File: src/rtl/clk_cfg_seq.sv
// clk_cfg_seq: clock-configuration sequencer for the reset/clock controller.
// Parks the system clock on the 8 MHz source, optionally powers/retrims the
// PLL, reroutes source and divider muxes, then releases the park, so every
// mux-select change happens while the glitch-free muxes are in a safe state.
module clk_cfg_seq #(
  parameter int unsigned SWITCH_CYCLES = 8,
  parameter int unsigned SETTLE_CYCLES = 1024,
  parameter int unsigned CNT_W         = 11
) (
  input  logic       clk,
  input  logic       rst,
  input  logic       req_valid,
  output logic       req_ready,
  input  logic [1:0] req_src,
  input  logic [1:0] req_div,
  input  logic [1:0] req_trim,
  input  logic [1:0] req_rosc,
  output logic       busy,
  output logic       done,
  output logic [1:0] cur_src,
  output logic       sel_8mhz,
  output logic       sel_xclk,
  output logic       sel_pll,
  output logic [1:0] sel_rosc,
  output logic [1:0] clk_div,
  output logic [1:0] pll_trim,
  output logic       pll_en
);

  localparam logic [2:0] ST_IDLE    = 3'd0;
  localparam logic [2:0] ST_PARK    = 3'd1;
  localparam logic [2:0] ST_PLL_ON  = 3'd2;
  localparam logic [2:0] ST_ROUTE   = 3'd3;
  localparam logic [2:0] ST_RELEASE = 3'd4;
  localparam logic [2:0] ST_DONE    = 3'd5;

  localparam logic [CNT_W-1:0] SW_LOAD = CNT_W'(SWITCH_CYCLES - 1);
  localparam logic [CNT_W-1:0] ST_LOAD = CNT_W'(SETTLE_CYCLES - 1);

  logic [2:0]       state, nxt;
  logic [CNT_W-1:0] cnt;
  logic [1:0]       r_src, r_div, r_trim, r_rosc;
  logic             r_noop;
  logic             req_noop;
  logic             pll_need;
  logic             wait_over;

  assign req_ready = (state == ST_IDLE);
  assign wait_over = (cnt == '0);

  // Request matches what is already routed: nothing needs to move.
  always_comb begin
    req_noop = (req_src == cur_src) && (req_div == clk_div) &&
               ((req_src != 2'd1) || (req_rosc == sel_rosc)) &&
               ((req_src != 2'd2) || (req_trim == pll_trim));
    pll_need = (r_src == 2'd2) && (!pll_en || (pll_trim != r_trim));
  end

  // Next state, chosen at the exit edge of the current state so skipped
  // states cost no cycles.
  always_comb begin
    nxt = state;
    case (state)
      ST_IDLE:    if (req_valid) nxt = ST_PARK;
      ST_PARK:    if (r_noop) nxt = ST_DONE;
                  else if (wait_over) nxt = pll_need ? ST_PLL_ON : ST_ROUTE;
      ST_PLL_ON:  if (wait_over) nxt = ST_ROUTE;
      ST_ROUTE:   if (wait_over) nxt = (r_src != 2'd0) ? ST_RELEASE : ST_DONE;
      ST_RELEASE: if (wait_over) nxt = ST_DONE;
      ST_DONE:    nxt = ST_IDLE;
      default:    nxt = ST_IDLE;
    endcase
  end

  // State register, wait counter and entry actions of each state.
  // Outputs are written only on the edge that enters a new state.
  always_ff @(posedge clk or posedge rst) begin
    if (rst) begin
      state    <= ST_IDLE;
      cnt      <= '0;
      r_src    <= '0;
      r_div    <= '0;
      r_trim   <= '0;
      r_rosc   <= '0;
      r_noop   <= 1'b0;
      busy     <= 1'b0;
      done     <= 1'b0;
      cur_src  <= '0;
      sel_8mhz <= 1'b1;
      sel_xclk <= 1'b0;
      sel_pll  <= 1'b0;
      sel_rosc <= '0;
      clk_div  <= '0;
      pll_trim <= '0;
      pll_en   <= 1'b0;
    end else begin
      state <= nxt;
      done  <= 1'b0;
      if (cnt != '0) cnt <= cnt - CNT_W'(1);
      if (nxt != state) begin
        case (nxt)
          ST_PARK: begin
            r_src  <= req_src;
            r_div  <= req_div;
            r_trim <= req_trim;
            r_rosc <= req_rosc;
            r_noop <= req_noop;
            busy   <= 1'b1;
            cnt    <= SW_LOAD;
            // A no-op must not disturb the park select.
            if (!req_noop) sel_8mhz <= 1'b1;
          end
          ST_PLL_ON: begin
            pll_en   <= 1'b1;
            pll_trim <= r_trim;
            cnt      <= ST_LOAD;
          end
          ST_ROUTE: begin
            clk_div  <= r_div;
            sel_xclk <= (r_src == 2'd3);
            sel_pll  <= (r_src == 2'd2);
            if (r_src == 2'd1) sel_rosc <= r_rosc;
            cnt      <= SW_LOAD;
          end
          ST_RELEASE: begin
            sel_8mhz <= 1'b0;
            cnt      <= SW_LOAD;
          end
          ST_DONE: begin
            done    <= 1'b1;
            cur_src <= r_src;
            // sel_pll is already 0 here for any non-PLL source.
            if (r_src != 2'd2) pll_en <= 1'b0;
          end
          default: busy <= 1'b0;
        endcase
      end
    end
  end

endmodule

File: config.mk
export PLATFORM = asap7
export DESIGN_NAME = clk_cfg_seq
export DESIGN_NICKNAME = d
export VERILOG_FILES = /design/src/rtl/clk_cfg_seq.sv
export SDC_FILE = /design/constraint.sdc
export NUM_CORES = 1
export LEC_CHECK = 0
export CORE_MARGIN = 0.5
export CORE_UTILIZATION = 40
export CORNER = TC
export DETAILED_ROUTE_END_ITERATION = 8
export DONT_BUFFER_PORTS = 1
export PLACE_DENSITY = 0.53
export SLEW_MARGIN = 25
export SYNTH_ARGS = -nofsm -noshare
export SYNTH_HDL_FRONTEND = slang
export SYNTH_SLANG_ARGS = --single-unit
File: constraint.sdc
# times in ps, capacitances in fF
create_clock -name clk -period 425 [get_ports clk]
set_input_delay 85 -clock clk [delete_from_list [all_inputs] [get_ports clk]]
set_output_delay 85 -clock clk [all_outputs]
set_load 0.5 [all_outputs]
; After elaboration in Yosys (flattened, before gate mapping)
; Cells that the tools add are included.
[op_classes]
add_sub_neg = 1
n_eq_ne = 23
muxes = 19
n_bitwise = 1
n_reduce_logical = 24
[ops]
columns = operator, count
row1 = 11-bit two-way mux, 2
row2 = 11-bit case mux with 2 select lines, 1
row3 = 3-bit two-way mux, 6
row4 = 3-bit case mux with 5 select lines, 1
row5 = "3-bit by 2-bit == test with 1-bit output, second input constant", 4
row6 = 11-bit logical NOT, 1
row7 = 11-bit nonzero test, 1
row8 = "11-bit by 1-bit subtractor with 11-bit output, second input constant", 1
row9 = 2-bit AND reduction, 5
row10 = "3-bit == test, second input constant", 3
row11 = 3-bit AND reduction, 3
row12 = 2-bit == test, 4
row13 = "2-bit != test, second input constant", 4
row14 = "3-bit by 1-bit == test with 1-bit output, second input constant", 2
row15 = 1-bit two-way mux, 6
row16 = 1-bit case mux with 2 select lines, 3
row17 = 2-bit nonzero test, 3
row18 = "2-bit == test, second input constant", 2
row19 = 1-bit logical AND, 4
row20 = 4-bit OR reduction, 1
row21 = 3-bit logical NOT, 1
row22 = 1-bit logical OR, 3
row23 = 3-bit != test, 1
row24 = 3-bit OR reduction, 1
row25 = 5 further kinds, 5
[word_totals]
regBits = 37
output_inout_bits = 15

; Longest topological paths before layout
; Gate-level depths: netlist (run 1).
[logic_depth]
ltp_word = 11
depth_mapped = 10

; Least setup slack after synthesis (run 1)
; Ideal clock, no wire load.
[synth_path]
kind = register to register
startpoint = register cnt[3]
endpoint = register clk_div[0]
t_arrival_ps = 294.7
required_time_ps = 401.0
path_slack_ps = 106.3
stages_incl_launch_ff = 9
n_path_buf = 2
path_cell_list = DFFASRHQNx1 -> AND5x2 -> NAND3x2 -> OA21x2 -> OA211x2 -> BUFx6f -> BUFx12f -> OA21x2 -> AOI21x1
[synth_via]
elab_chain_cells = 6
elab_cells_between_ends = 10
cone_classes = eq/ne: 2 / mux: 6 / reduce/logical: 2
[synth_rtl]
columns = item, line_no
row1 = start: declaration, 41  ; logic [CNT_W-1:0] cnt;
row2 = start signal: assignment, 99  ; if (cnt != '0) cnt <= cnt - CNT_W'(1);
row3 = 11-bit logical NOT (*), 49  ; assign wait_over = (cnt == '0);
row4 = 3-bit two-way mux, 66  ; else if (wait_over) nxt = pll_need ? ST_PLL_ON : ST_ROUTE;
row5 = 3-bit two-way mux, 65  ; ST_PARK: if (r_noop) nxt = ST_DONE;
row6 = 3-bit case mux with 5 select lines (*), 63  ; case (state)
row7 = 3-bit != test or 3-bit by 2-bit == test with 1-bit output (tied branches), "100, 101"
row8 = 2-bit AND reduction (no line) (*), n/a
row9 = end signal: assignment, 119  ; clk_div <= r_div;
row10 = end: declaration, 25  ; output logic [1:0] clk_div,
; Every way passes the cells marked *; elsewhere a longest branch is shown, timed or not.
; A chain may end at the register's enable or synchronous reset.

; Final worst setup path (run 1)
[layout_path]
startpoint = register cnt[3]
endpoint = register sel_rosc[1]
[layout_via]
elab_chain_cells = 6
elab_cells_between_ends = 10
cone_classes = eq/ne: 2 / mux: 6 / reduce/logical: 2
[layout_rtl]
columns = item, line_no
row1 = 11-bit logical NOT (*), 49
row2 = 3-bit two-way mux, 66
row3 = 3-bit two-way mux, 65
row4 = 3-bit case mux with 5 select lines (*), 63
row5 = 3-bit != test or 3-bit by 2-bit == test with 1-bit output (tied branches), "100, 101"
row6 = 3-bit AND reduction (no line) (*), n/a
row7 = end signal: assignment, 122  ; if (r_src == 2'd1) sel_rosc <= r_rosc;
row8 = end: declaration, 24  ; output logic [1:0] sel_rosc,
; Marks and branches as above.

==> results of run 1 <==
## power groups by stage
stage                     logic [µW]  clock network (µW)  registers (µW)
after CTS                        233                57.6             197
after detailed placement         231                   0             201
final                            232                56.4             197
after global placement           231                   0             201
after global routing             244                60.7             200
after floorplan                  246                   0             188
## stage by stage
| stage | area, µm² | worst slack (ps) |
|---|---|---|
| 6_report | 35.30 | 68.96 |
| 3_3_place_gp | 34.66 | 80.17 |
| 4_1_cts | 35.30 | 74.22 |
| 3_5_place_dp | 34.66 | 76.63 |
| 2_1_floorplan | 33.62 | 106.3 |
| 5_1_grt | 35.30 | 62.93 |
## layout make-up
cell class | count | area share (%)
Inverter | 28 | 3.470
Multi-Input combinational cell | 142 | 44.20
Tap cell | 66 | 5.452
Sequential cell | 37 | 39.74
Clock inverter | 1 | 0.2065
Clock buffer | 6 | 1.611
Tie cell | 37 | 4.585
Timing Repair Buffer | 3 | 0.7435
## layer usage
layer	vias up	global-route usage [%]
M5	0	1.980
M3	72	15.53
M6	0	0
M4	19	2.650
M7	-	0
M1	764	-
M2	1169	17.24
## logic make-up (layout without fill, tap and decap cells)
| group | after synthesis | after routing | share of synthesized area [%] |
|---|---|---|---|
| compound gates | 59 | 59 | 19.24 |
| xor+xnor | 13 | 13 | 6.506 |
| buf+inv | 37 | 38 | 7.416 |
| flops | 37 | 37 | 43.77 |
| other cells | 1 | 37 | 0.1365 |
| simple gates | 70 | 70 | 22.93 |
## layout by cell type (no fill, tap or decap), drive strengths merged, types with 2 or more instances in the layout
cell       instances
AND2               6
AND3              13
AND4               5
AND5               4
AO21              15
AO32               3
AOI21             10
BUF                9
DFFASRHQN         37
INV               29
NAND2             18
NAND3              5
NOR2               7
OA21              22
OAI21              6
OR2                5
OR3                5
OR4                2
TIEHI             37
XNOR2              4
XOR2               9
## flip-flops by register name (all words and copies together) (netlist names)
signal	cells
cnt	11
r_noop	1
pll_trim	2
pll_en	1
done	1
state	3
sel_8mhz	1
r_div	2
r_trim	2
clk_div	2
r_src	2
sel_xclk	1
sel_pll	1
cur_src	2
r_rosc	2
sel_rosc	2
busy	1
## Yosys cell counts
cell type    instances
AND4x2               3
AO22x1               1
XNOR2x2              4
XOR2x2               9
AND2x2               6
AOI22x1              1
NOR2x1               5
BUFx2                3
OR4x1                2
AOI21x1             10
OA211x2              1
OA21x2              22
BUFx3                1
OR3x1                5
NAND2x1             17
NAND3x2              1
NAND3x1              4
NAND2x2              1
AO32x1               3
BUFx6f               4
OR2x2                5
AND3x4               1
AND5x1               3
AND5x2               1
BUFx12f              1
OAI21x1              6
DFFASRHQNx1         37
AND4x1               2
TIEHIx1              1
AND3x1              12
AO21x1              15
NOR2x2               2
INVx1               28
## how the worst max path moves through the flow
stage	from	to	cells past startpoint
3_5_place_dp	cnt[1]$_DFF_PP0_	sel_xclk$_DFFE_PP0P_	6
2_1_floorplan	cnt[3]$_DFF_PP0_	clk_div[0]$_DFFE_PP0P_	8
6_report	cnt[3]$_DFF_PP0_	sel_rosc[1]$_DFFE_PP0P_	6
5_1_grt	cnt[9]$_DFF_PP0_	sel_xclk$_DFFE_PP0P_	6
4_1_cts	cnt[1]$_DFF_PP0_	sel_rosc[0]$_DFFE_PP0P_	6
3_3_place_gp	cnt[0]$_DFF_PP0_	sel_xclk$_DFFE_PP0P_	6
==> results.md, run 1 <==
- Post-synthesis sequential area ratio: 43.77%
- Hold Path Class: primary input to flop
- Mapped Area: 32.05 µm²
- Initial drt markers: 40
- CP bufs+invs: 0
- Post-Layout Cell Count: 320
- Final WL: 577 µm
- Worst slew margin: 53.01%
- Startpoint class of the critical path: flop
- WL M2: 225 µm
- Synth-to-Final Area Change: 10.15%
- Final Hold Viols: 0
- Number of setup violations in the final report: 0
- Final worst path period share: ~84%
- Status: complete, no violations
- Area taken by multi-input logic gates: 15.60 µm²
- Cell family with most CP delay: simple AND/OR/NAND/NOR gates
- Die Ht: between 9 and 10 µm
- DIE WIDTH: 9.950 µm
- Clk sinks: 37
- Worst-path clk slew: 36 ps
- Top cells by area, synth: DFFASRHQNx1 44%, OA21x2 7.0%, NAND2x1 4.6%, XOR2x2 4.5%, AO21x1 4.1%
- Final GP Congestion: around 0.54
- Clk pwr share: 11.6%
- Die ar.: 99.00 µm²
- Routed wl M4: 39 µm
- Average size of a mapped cell: 0.1477 µm²
- Combinational share of power: between 40% and 50%
- Drc violations: 0
- Routed WL per cell: 1.803 µm
- Nets: 265
- Reg power frac: about two fifths
- Fill count: 421
- Largest net degree at the start of global routing: 22
- Clk Latency, worst-skew pair: 53 ps
- DR top layer: M5
- Total power: 485.3 µW
- Worst setup EP type: flop
- Sw Share: 41.00%
- Post-layout util: around 44%
- Worst reg2reg path depth: 6
- Setup bufs post-CTS: 0
- Internal: approximately 290 µW
- Post-synth top area share: 43.77%
- PD cells: 13,750 mW/mm²
- Setup TNS: 0 ps
- Core box area: 79.39 µm²
- Crit path DAT: 406 ps
- Psw: 199.0 µW
- Final Skew: 5.422 ps
- Synth Warn #: 1
- Via count: 2,024
- Register area: 14.03 µm²
- Max-slew violation count: 0
- Overall routing resource usage: 7.662%
- Total gr overflow: 0
- Leakage: approximately 0.023 µW
- Critical path fanouts, max: 18
- Starting Density: 40.37%
- IO Pins: 26
- Cts repair resizes: 0
- Hold Crit Depth: 1
- CP max stage cell: DFFASRHQNx1
- Mapped Cells: 217
- Cell row count: 33
- Drt pass-1 iters: 2
- Critical Path RT: 475 ps
- M3 wire len: 297 µm
- VDD IR max: about 2.8 mV
- CTS Buf Count: 5
- Reg2reg setup slack: 69 ps
- Reg2reg start: cnt[3]$_DFF_PP0_
- Worst-Margin Slew: 150.4 ps
- Number of diodes: 0
- Final min period: 356.0 ps
- Vias in the first global route: 1,912
- Share of post-route cells with drive strength above 1: around 26%
- CTS tree: done
- H-tree depth: 2
- Vias per inst: 6.325
- Most Frequent Cell on Critical Path: OA21x2
- RSZ-0062 raised after global routing: false
- Min-delay src: req_div[1]
- Critical R2R Capture: sel_rosc[1]$_DFFE_PP0P_
- Netlist cell types: 33
- First-pass GRT wire length: 942 µm
- Hpwl dp: 435.7 µm
- Fmax: approximately 2800 MHz
- Placed Cells incl. Taps: ~310
- Max-cap violations: 0
- Final ANT Viol Nets: 0
- IO Port Bufs: 0
- Synth area leader: DFFASRHQNx1
- Crit path cell chain: AND5x2, NAND3x2, OA21x2, OA211x2, OR4x1, OA21x2
- Hold EP: r_div[1]$_DFFE_PP0P_
- Crit path kind: flop to flop
- Number of synthesized register bits: 37
- Slowest cell delay on critical path: 76 ps
- CTS max path bufs: 2
- Hold WS: 30.84 ps
- Root Driver: BUFx2
- Hold Buf Count CTS: 0
Power figures use the tool's default switching activity.
==> inputs of run 2 (changes only) <==
--- a/config.mk
+++ b/config.mk
@@ -10,7 +10,7 @@
 export CORNER = TC
 export DETAILED_ROUTE_END_ITERATION = 8
 export DONT_BUFFER_PORTS = 1
-export PLACE_DENSITY = 0.53
+export PLACE_DENSITY = 0.55
 export SLEW_MARGIN = 25
 export SYNTH_ARGS = -nofsm -noshare
 export SYNTH_HDL_FRONTEND = slang
==> constraint.sdc (replaced) <==
# times in ps, capacitances in fF
create_clock -name clk -period 300 [get_ports clk]
set_input_delay 60 -clock clk [delete_from_list [all_inputs] [get_ports clk]]
set_output_delay 60 -clock clk [all_outputs]
set_load 0.5 [all_outputs]
==> run 2 against run 1 <==
  * The flow now finishes with violations (setup timing)
  * Final area increased by 12%
  * Sequential share of layout area is 4.3 points lower
  * Combinational power is 96% higher
  * Global-route usage up 0.37 points
  * Routed wire length rose by 4.7%
  * Critical endpoint is now busy$_DFFE_PP0P_
  * Largest power group unchanged
==> results.md, run 2 (synthesis results as in run 1) <==
- Status: finished, violations left (was complete, no violations)
- Failing checks: setup timing
- Fill count: 462 (was 421)
- Number of setup violations in the final report: 16 (was 0)
- Starting Density: 40.37% (unchanged)
- H-tree depth: 2 (unchanged)
- Vias per inst: 6.036 (was 6.325)
- Worst setup startpoint: cnt[3]$_DFF_PP0_ (unchanged)
- CP max stage cell: DFFASRHQNx1 (unchanged)
- Synth-to-Final Area Change: 23.43% (was 10.15%)
- Critical path fanouts, max: 5 (was 18)
- Overall routing resource usage: 8.027% (was 7.662%)
- Clk sinks: 37 (unchanged)
- Finished Cell Area: 39.56 µm² (was 35.30 µm²)
- Startpoint class of the critical path: flop (unchanged)
- Die ar.: 99.00 µm² (unchanged)
- WL M2: 253 µm (was 225 µm)
- Clk Latency, worst-skew pair: 55 ps (was 53 ps)
- Final Hold Viols: 0 (unchanged)
- Critical R2R Capture: busy$_DFFE_PP0P_ (was sel_rosc[1]$_DFFE_PP0P_)
- Reg2reg start: cnt[3]$_DFF_PP0_ (unchanged)
- Final min period: 309.9 ps (was 356.0 ps)
- Worst reg2reg path depth: 7 (was 6)
- Dpl cell area: 37.53 µm² (was 34.66 µm²)
- Worst-Margin Slew: 142.5 ps (was 150.4 ps)
- Worst slew margin: 55.47% (was 53.01%)
- Largest Register: cnt (unchanged)
- IO Port Bufs: 0 (unchanged)
- Reg2reg setup slack: -10 ps (was 69 ps)
- Number of diodes: 0 (unchanged)
- Drt pass-1 iters: 2 (unchanged)
- PD cells: 20,220 mW/mm² (was 13,750 mW/mm²)
- Final WL: 604 µm (was 577 µm)
- Commonest cells after routing, fill and taps aside: 37 x DFFASRHQNx1, 37 x TIEHIx1, 32 x BUFx3, 28 x INVx1, 22 x OA21x2 (was 37 x DFFASRHQNx1, 37 x TIEHIx1, 28 x INVx1, 22 x OA21x2, 17 x NAND2x1)
- CTS max path bufs: 2 (unchanged)
- Worst setup path endpoint: busy$_DFFE_PP0P_ (was sel_rosc[1]$_DFFE_PP0P_)
- Critical Path RT: 338 ps (was 475 ps)
- Vias in the first global route: 2,126 (was 1,912)
- Final Skew: 6.496 ps (was 5.422 ps)
- Max-slew violation count: 0 (unchanged)
- WP depth: 7 (was 6)
- Worst-path clk slew: 36 ps (about the same)
- Total gr overflow: 0 (unchanged)
- Crit path kind: flop to flop (unchanged)
- Max-cap violations: 0 (unchanged)
- Crit path cell chain: AND5x2, AND4x2, OR2x2, OA211x2, BUFx6f, AO32x1, OA21x2 (was AND5x2, NAND3x2, OA21x2, OA211x2, OR4x1, OA21x2)
- First-pass GRT wire length: 996 µm (was 942 µm)
- Share of post-route cells with drive strength above 1: 36.86% (was 25.98%)
- Cell family with most CP delay: simple AND/OR/NAND/NOR gates (unchanged)
- IO Pins: 26 (unchanged)
- Cell row count: 33 (unchanged)
- Initial drt markers: 26 (was 40)
- Total power: 799.7 µW (was 485.3 µW)
- Hold Path Class: primary input to flop (unchanged)
- RSZ-0062 raised after global routing: true (was false)
- Final worst path period share: 103.3% (was 83.77%)
- Final GP Congestion: 0.5315 (was 0.5426)
- Leakage: 0.02994 µW (was 0.02321 µW)
- Nets: 303 (was 265)
- Routed wl M4: 38 µm (was 39 µm)
- Hold WS: 6.637 ps (was 30.84 ps)
- CTS Buf Count: 5 (unchanged)
- DIE WIDTH: 9.950 µm (unchanged)
- Root Driver: BUFx2 (unchanged)
- M3 wire len: 293 µm (was 297 µm)
- Via count: 2,167 (was 2,024)
- Final ANT Viol Nets: 0 (unchanged)
- Worst setup EP type: flop (unchanged)
- CTS tree: done (unchanged)
- Fmax: 3227 MHz (was 2809 MHz)
- Largest registers: cnt x11, state x3 (unchanged)
- Final worst slack: -9.864 ps (was 68.96 ps)
- Largest register FFs: 11 (unchanged)
- VDD IR max: 5.205 mV (was 2.792 mV)
- Slowest cell delay on critical path: 74 ps (was 76 ps)
- Largest net degree at the start of global routing: 24 (was 22)
- CP bufs+invs: 1 (was 0)
- Crit path DAT: 348 ps (was 406 ps)
- Core box area: 79.39 µm² (unchanged)
- Hpwl dp: 450.9 µm (was 435.7 µm)
- Drc violations: 0 (unchanged)
- Routed WL per cell: 1.682 µm (was 1.803 µm)
- Die Ht: 9.950 µm (unchanged)
run 2: what timing repair did:
| item | CTS | global route |
|---|---|---|
| setup buffers | 4 | 4 |
| pin swaps | 12 | 8 |
| setup endpoints to repair | 19 | 20 |
| endpoints found under the hold margin | 0 | 2 |
| gates resized for setup | 6 | 0 |
| hold buffers | 0 | 2 |
run 2: worst min-delay path by stage:
stage	start	endpoint	slack [ps]	cells past startpoint
after floorplan	sel_xclk$_DFFE_PP0P_	sel_xclk$_DFFE_PP0P_	55	1
after global placement	sel_xclk$_DFFE_PP0P_	sel_xclk$_DFFE_PP0P_	57	1
after detailed placement	sel_xclk$_DFFE_PP0P_	sel_xclk$_DFFE_PP0P_	59	1
after CTS	req_div[0]	r_div[0]$_DFFE_PP0P_	1	1
after global routing	req_trim[0]	r_trim[0]$_DFFE_PP0P_	2	1
final	req_trim[0]	r_trim[0]$_DFFE_PP0P_	7	1
run 2: stage by stage:
step / TNS (ps) / util (%) / setup slack, ps / instances
6_report: -101.2 / 49.83 / -9.864 / 359
5_1_grt: -250.7 / 49.83 / -18.47 / 359
4_1_cts: -119.2 / 49.13 / -11.77 / 353
3_5_place_dp: -155.5 / 47.27 / -13.37 / 341
3_3_place_gp: -177.9 / 47.27 / -13.88 / 341
2_1_floorplan: -165.3 / - / -18.63 / 253
run 2: per-layer routing:
| layer | GRT usage [%] | part of all wire (%) | vias up |
|---|---|---|---|
| M1 | - | - | 841 |
| M2 | 19.01 | 42 | 1213 |
| M3 | 15.53 | 49 | 88 |
| M4 | 2.277 | 6.3 | 25 |
| M5 | 2.540 | 3.0 | 0 |
| M6 | 0 | 0 | 0 |
| M7 | 0 | 0 | - |
run 2: layout make-up:
| cell class | count | area [µm²] | area share, % |
|---|---|---|---|
| inverter | 28 | 1.225 | 3.096 |
| tie | 37 | 1.618 | 4.091 |
| timing repair buffer | 41 | 3.966 | 10.03 |
| tap | 66 | 1.925 | 4.865 |
| multi-input combinational | 142 | 16.08 | 40.66 |
| clock inverter | 2 | 0.1458 | 0.3686 |
| clock buffer | 6 | 0.5686 | 1.438 |
| sequential | 37 | 14.03 | 35.46 |
run 2: power by group:
part / switching (µW) / internal, µW / leakage, µW
sequential: 46.9 / 213 / 0.00654
combinational: 208 / 247 / 0.0226
clock: 51.3 / 33.7 / 0.000801
==> inputs of run 3 (changes only) <==
--- a/config.mk
+++ b/config.mk
@@ -10,6 +10,7 @@
 export CORNER = TC
 export DETAILED_ROUTE_END_ITERATION = 8
 export DONT_BUFFER_PORTS = 1
+export GPL_TIMING_DRIVEN = 0
 export PLACE_DENSITY = 0.55
 export SLEW_MARGIN = 25
 export SYNTH_ARGS = -nofsm -noshare
==> run 3 against run 2 <==
  * The flow still finishes with violations (setup timing)
  * Non-clock buffer count shrank 2
  * First-iteration DRC count increased by 38%
  * Combinational power grew 4%
  * Total power up 4.9%
  * Setup slack worse by 10 ps
  * Register-to-register slack lost 10 ps
==> results.md, run 3 (synthesis results as in run 1) <==
- IO Pins: 26 (unchanged)
- Largest registers: cnt x11, state x3 (unchanged)
- Final GP Congestion: 0.5458 (was 0.5315)
- CTS Buf Count: 5 (unchanged)
- Final Hold Viols: 0 (unchanged)
- Area taken by multi-input logic gates: 16.10 µm² (was 16.08 µm²)
- Failing checks: setup timing (unchanged)
- Clk Latency, worst-skew pair: 53 ps (was 55 ps)
- Crit path cell chain: AND5x2, AND4x2, OR2x2, OA211x2, BUFx6f, BUFx12f, NOR2x2, OAI21x1 (was AND5x2, AND4x2, OR2x2, OA211x2, BUFx6f, AO32x1, OA21x2)
- IO Port Bufs: 0 (unchanged)
- Dpl cell area: 35.97 µm² (was 37.53 µm²)
- Final WL: 619 µm (was 604 µm)
- Total power: 838.6 µW (was 799.7 µW)
- Final ANT Viol Nets: 0 (unchanged)
- Synth-to-Final Area Change: 24.93% (was 23.43%)
- H-tree depth: 2 (unchanged)
- Worst-Margin Slew: 99.08 ps (was 142.5 ps)
- Fill count: 445 (was 462)
- Slowest cell delay on critical path: 78 ps (was 74 ps)
- Number of diodes: 0 (unchanged)
- Nets: 301 (was 303)
- Final min period: 319.9 ps (was 309.9 ps)
- Fmax: 3126 MHz (was 3227 MHz)
- Vias per inst: 6.095 (was 6.036)
- Drc violations: 0 (unchanged)
- Max-cap violations: 0 (unchanged)
- Startpoint class of the critical path: flop (unchanged)
- Critical Path RT: 335 ps (was 338 ps)
- PD cells: 20,950 mW/mm² (was 20,220 mW/mm²)
- Largest register FFs: 11 (unchanged)
- Commonest cells after routing, fill and taps aside: 37 x DFFASRHQNx1, 37 x TIEHIx1, 27 x INVx1, 27 x BUFx3, 22 x OA21x2 (was 37 x DFFASRHQNx1, 37 x TIEHIx1, 32 x BUFx3, 28 x INVx1, 22 x OA21x2)
- Final Skew: 5.501 ps (was 6.496 ps)
- Hold Buf Count CTS: 0 (unchanged)
- Largest Register: cnt (unchanged)
- Routed WL per cell: 1.734 µm (was 1.682 µm)
- Crit path DAT: 355 ps (was 348 ps)
- CTS tree: done (unchanged)
- Total gr overflow: 0 (unchanged)
- Number of setup violations in the final report: 19 (was 16)
- Drt pass-1 iters: 3 (was 2)
- Final worst path period share: 106.6% (was 103.3%)
- Status: finished, violations left (unchanged)
- Critical path fanouts, max: 5 (unchanged)
- Crit path kind: flop to flop (unchanged)
- Share of post-route cells with drive strength above 1: 37.80% (was 36.86%)
- Starting Density: 40.37% (unchanged)
- DIE WIDTH: 9.950 µm (unchanged)
- Cell row count: 33 (unchanged)
- Register area: 14.03 µm² (unchanged)
- Hold Path Class: primary input to asynchronous set/reset pin (was primary input to flop)
- Clk sinks: 37 (unchanged)
- Via count: 2,176 (was 2,167)
- Largest net degree at the start of global routing: 23 (was 24)
- First-pass GRT wire length: 1031 µm (was 996 µm)
- Cell family with most CP delay: simple AND/OR/NAND/NOR gates (unchanged)
- Worst setup EP type: flop (unchanged)
- Worst-path clk slew: 36 ps (about the same)
- CTS max path bufs: 2 (unchanged)
- RSZ-0062 raised after global routing: true (unchanged)
- Finished Cell Area: 40.04 µm² (was 39.56 µm²)
- Hpwl dp: 433.7 µm (was 450.9 µm)
- Root Driver: BUFx2 (unchanged)
- Initial drt markers: 36 (was 26)
- Worst slew margin: 69.04% (was 55.47%)
- Die ar.: 99.00 µm² (unchanged)
- Vias in the first global route: 2,155 (was 2,126)
- CP max stage cell: DFFASRHQNx1 (unchanged)
- Overall routing resource usage: 8.414% (was 8.027%)
- Max-slew violation count: 0 (unchanged)
- CP bufs+invs: 2 (was 1)
- Core box area: 79.39 µm² (unchanged)
- Die Ht: 9.950 µm (unchanged)
- VDD IR max: 4.006 mV (was 5.205 mV)
- Leakage: 0.03111 µW (was 0.02994 µW)
- Final worst slack: -19.86 ps (was -9.864 ps)
-- run 3: changes by cell type in the layout (fill, tap and decap cells not counted), moves of 2 or more --
cell | previous run | this run
NAND2x2 | 1 | 3
INVx3 | 2 | 0
BUFx3 | 32 | 27
NAND2x1 | 17 | 15
BUFx6f | 7 | 9
BUFx8 | 0 | 2
-- run 3: repair_timing --
action	4_1_cts	5_1_grt
setup buffers	20	7
pin swaps	9	6
setup endpoints to repair	25	23
gates resized for setup	13	3
cloned	2	0
-- run 3: area by class of cell --
type,instances,area share (%)
timing repair buffer,30,7.429
tie,37,4.042
buffer,9,3.095
clock buffer,8,2.294
inverter,28,3.095
tap,66,4.807
sequential,37,35.03
multi-input combinational,142,40.20
-- run 3: stage by stage --
stage	hold slack (ps)	setup TNS (ps)	worst slack, ps	cells	util (%)
2_1_floorplan	54.76	-165.3	-18.63	253	-
3_3_place_gp	56.74	-572.5	-42.54	319	45.03
3_5_place_dp	57.09	-562.2	-40.01	320	45.31
4_1_cts	2.942	-220.9	-16.70	350	49.49
5_1_grt	0.2214	-413.3	-25.94	357	50.43
6_report	3.031	-278.6	-19.86	357	50.43
-- run 3: worst paths after layout --
kind                                 startpoint               endpoint  slack (ps)  depth (start not counted)
max in group asynchronous                   rst   sel_8mhz$_DFFE_PP1P_         208                          2
min in group clk                    req_trim[0]  r_trim[0]$_DFFE_PP0P_           5                          1
max reg2reg                    cnt[0]$_DFF_PP0_   sel_xclk$_DFFE_PP0P_         -20                          8
min                                         rst  r_trim[0]$_DFFE_PP0P_           3                          1
max                            cnt[0]$_DFF_PP0_   sel_xclk$_DFFE_PP0P_         -20                          8
min reg2reg                sel_xclk$_DFFE_PP0P_   sel_xclk$_DFFE_PP0P_          56                          1
-- run 3: worst reg2reg max path: cells and delay by family (launching register included) --
kind            cells  stage delay [ps]
simple gates        4              136
flops               1               78
buf+inv             2               42
compound gates      2               47
-- run 3: where the power goes --
group	internal [µW]	switching (µW)	total (µW)
Combinational	261	211	471
Sequential	213	52.4	265
Clock	53.1	48.9	102
Total	527	312	839
-- run 3: routing by layer --
metal  track usage (%)  vias to the layer above  wire length, µm  part of all wire [%]
M6                   0                        0                0                     0
M5               2.195                        0               15                   2.4
M7                   0                        -                0                     0
M1                   -                      837                -                     -
M2               19.02                     1258              260                    42
M4               2.112                       19               26                   4.2
M3               17.59                       62              316                    51
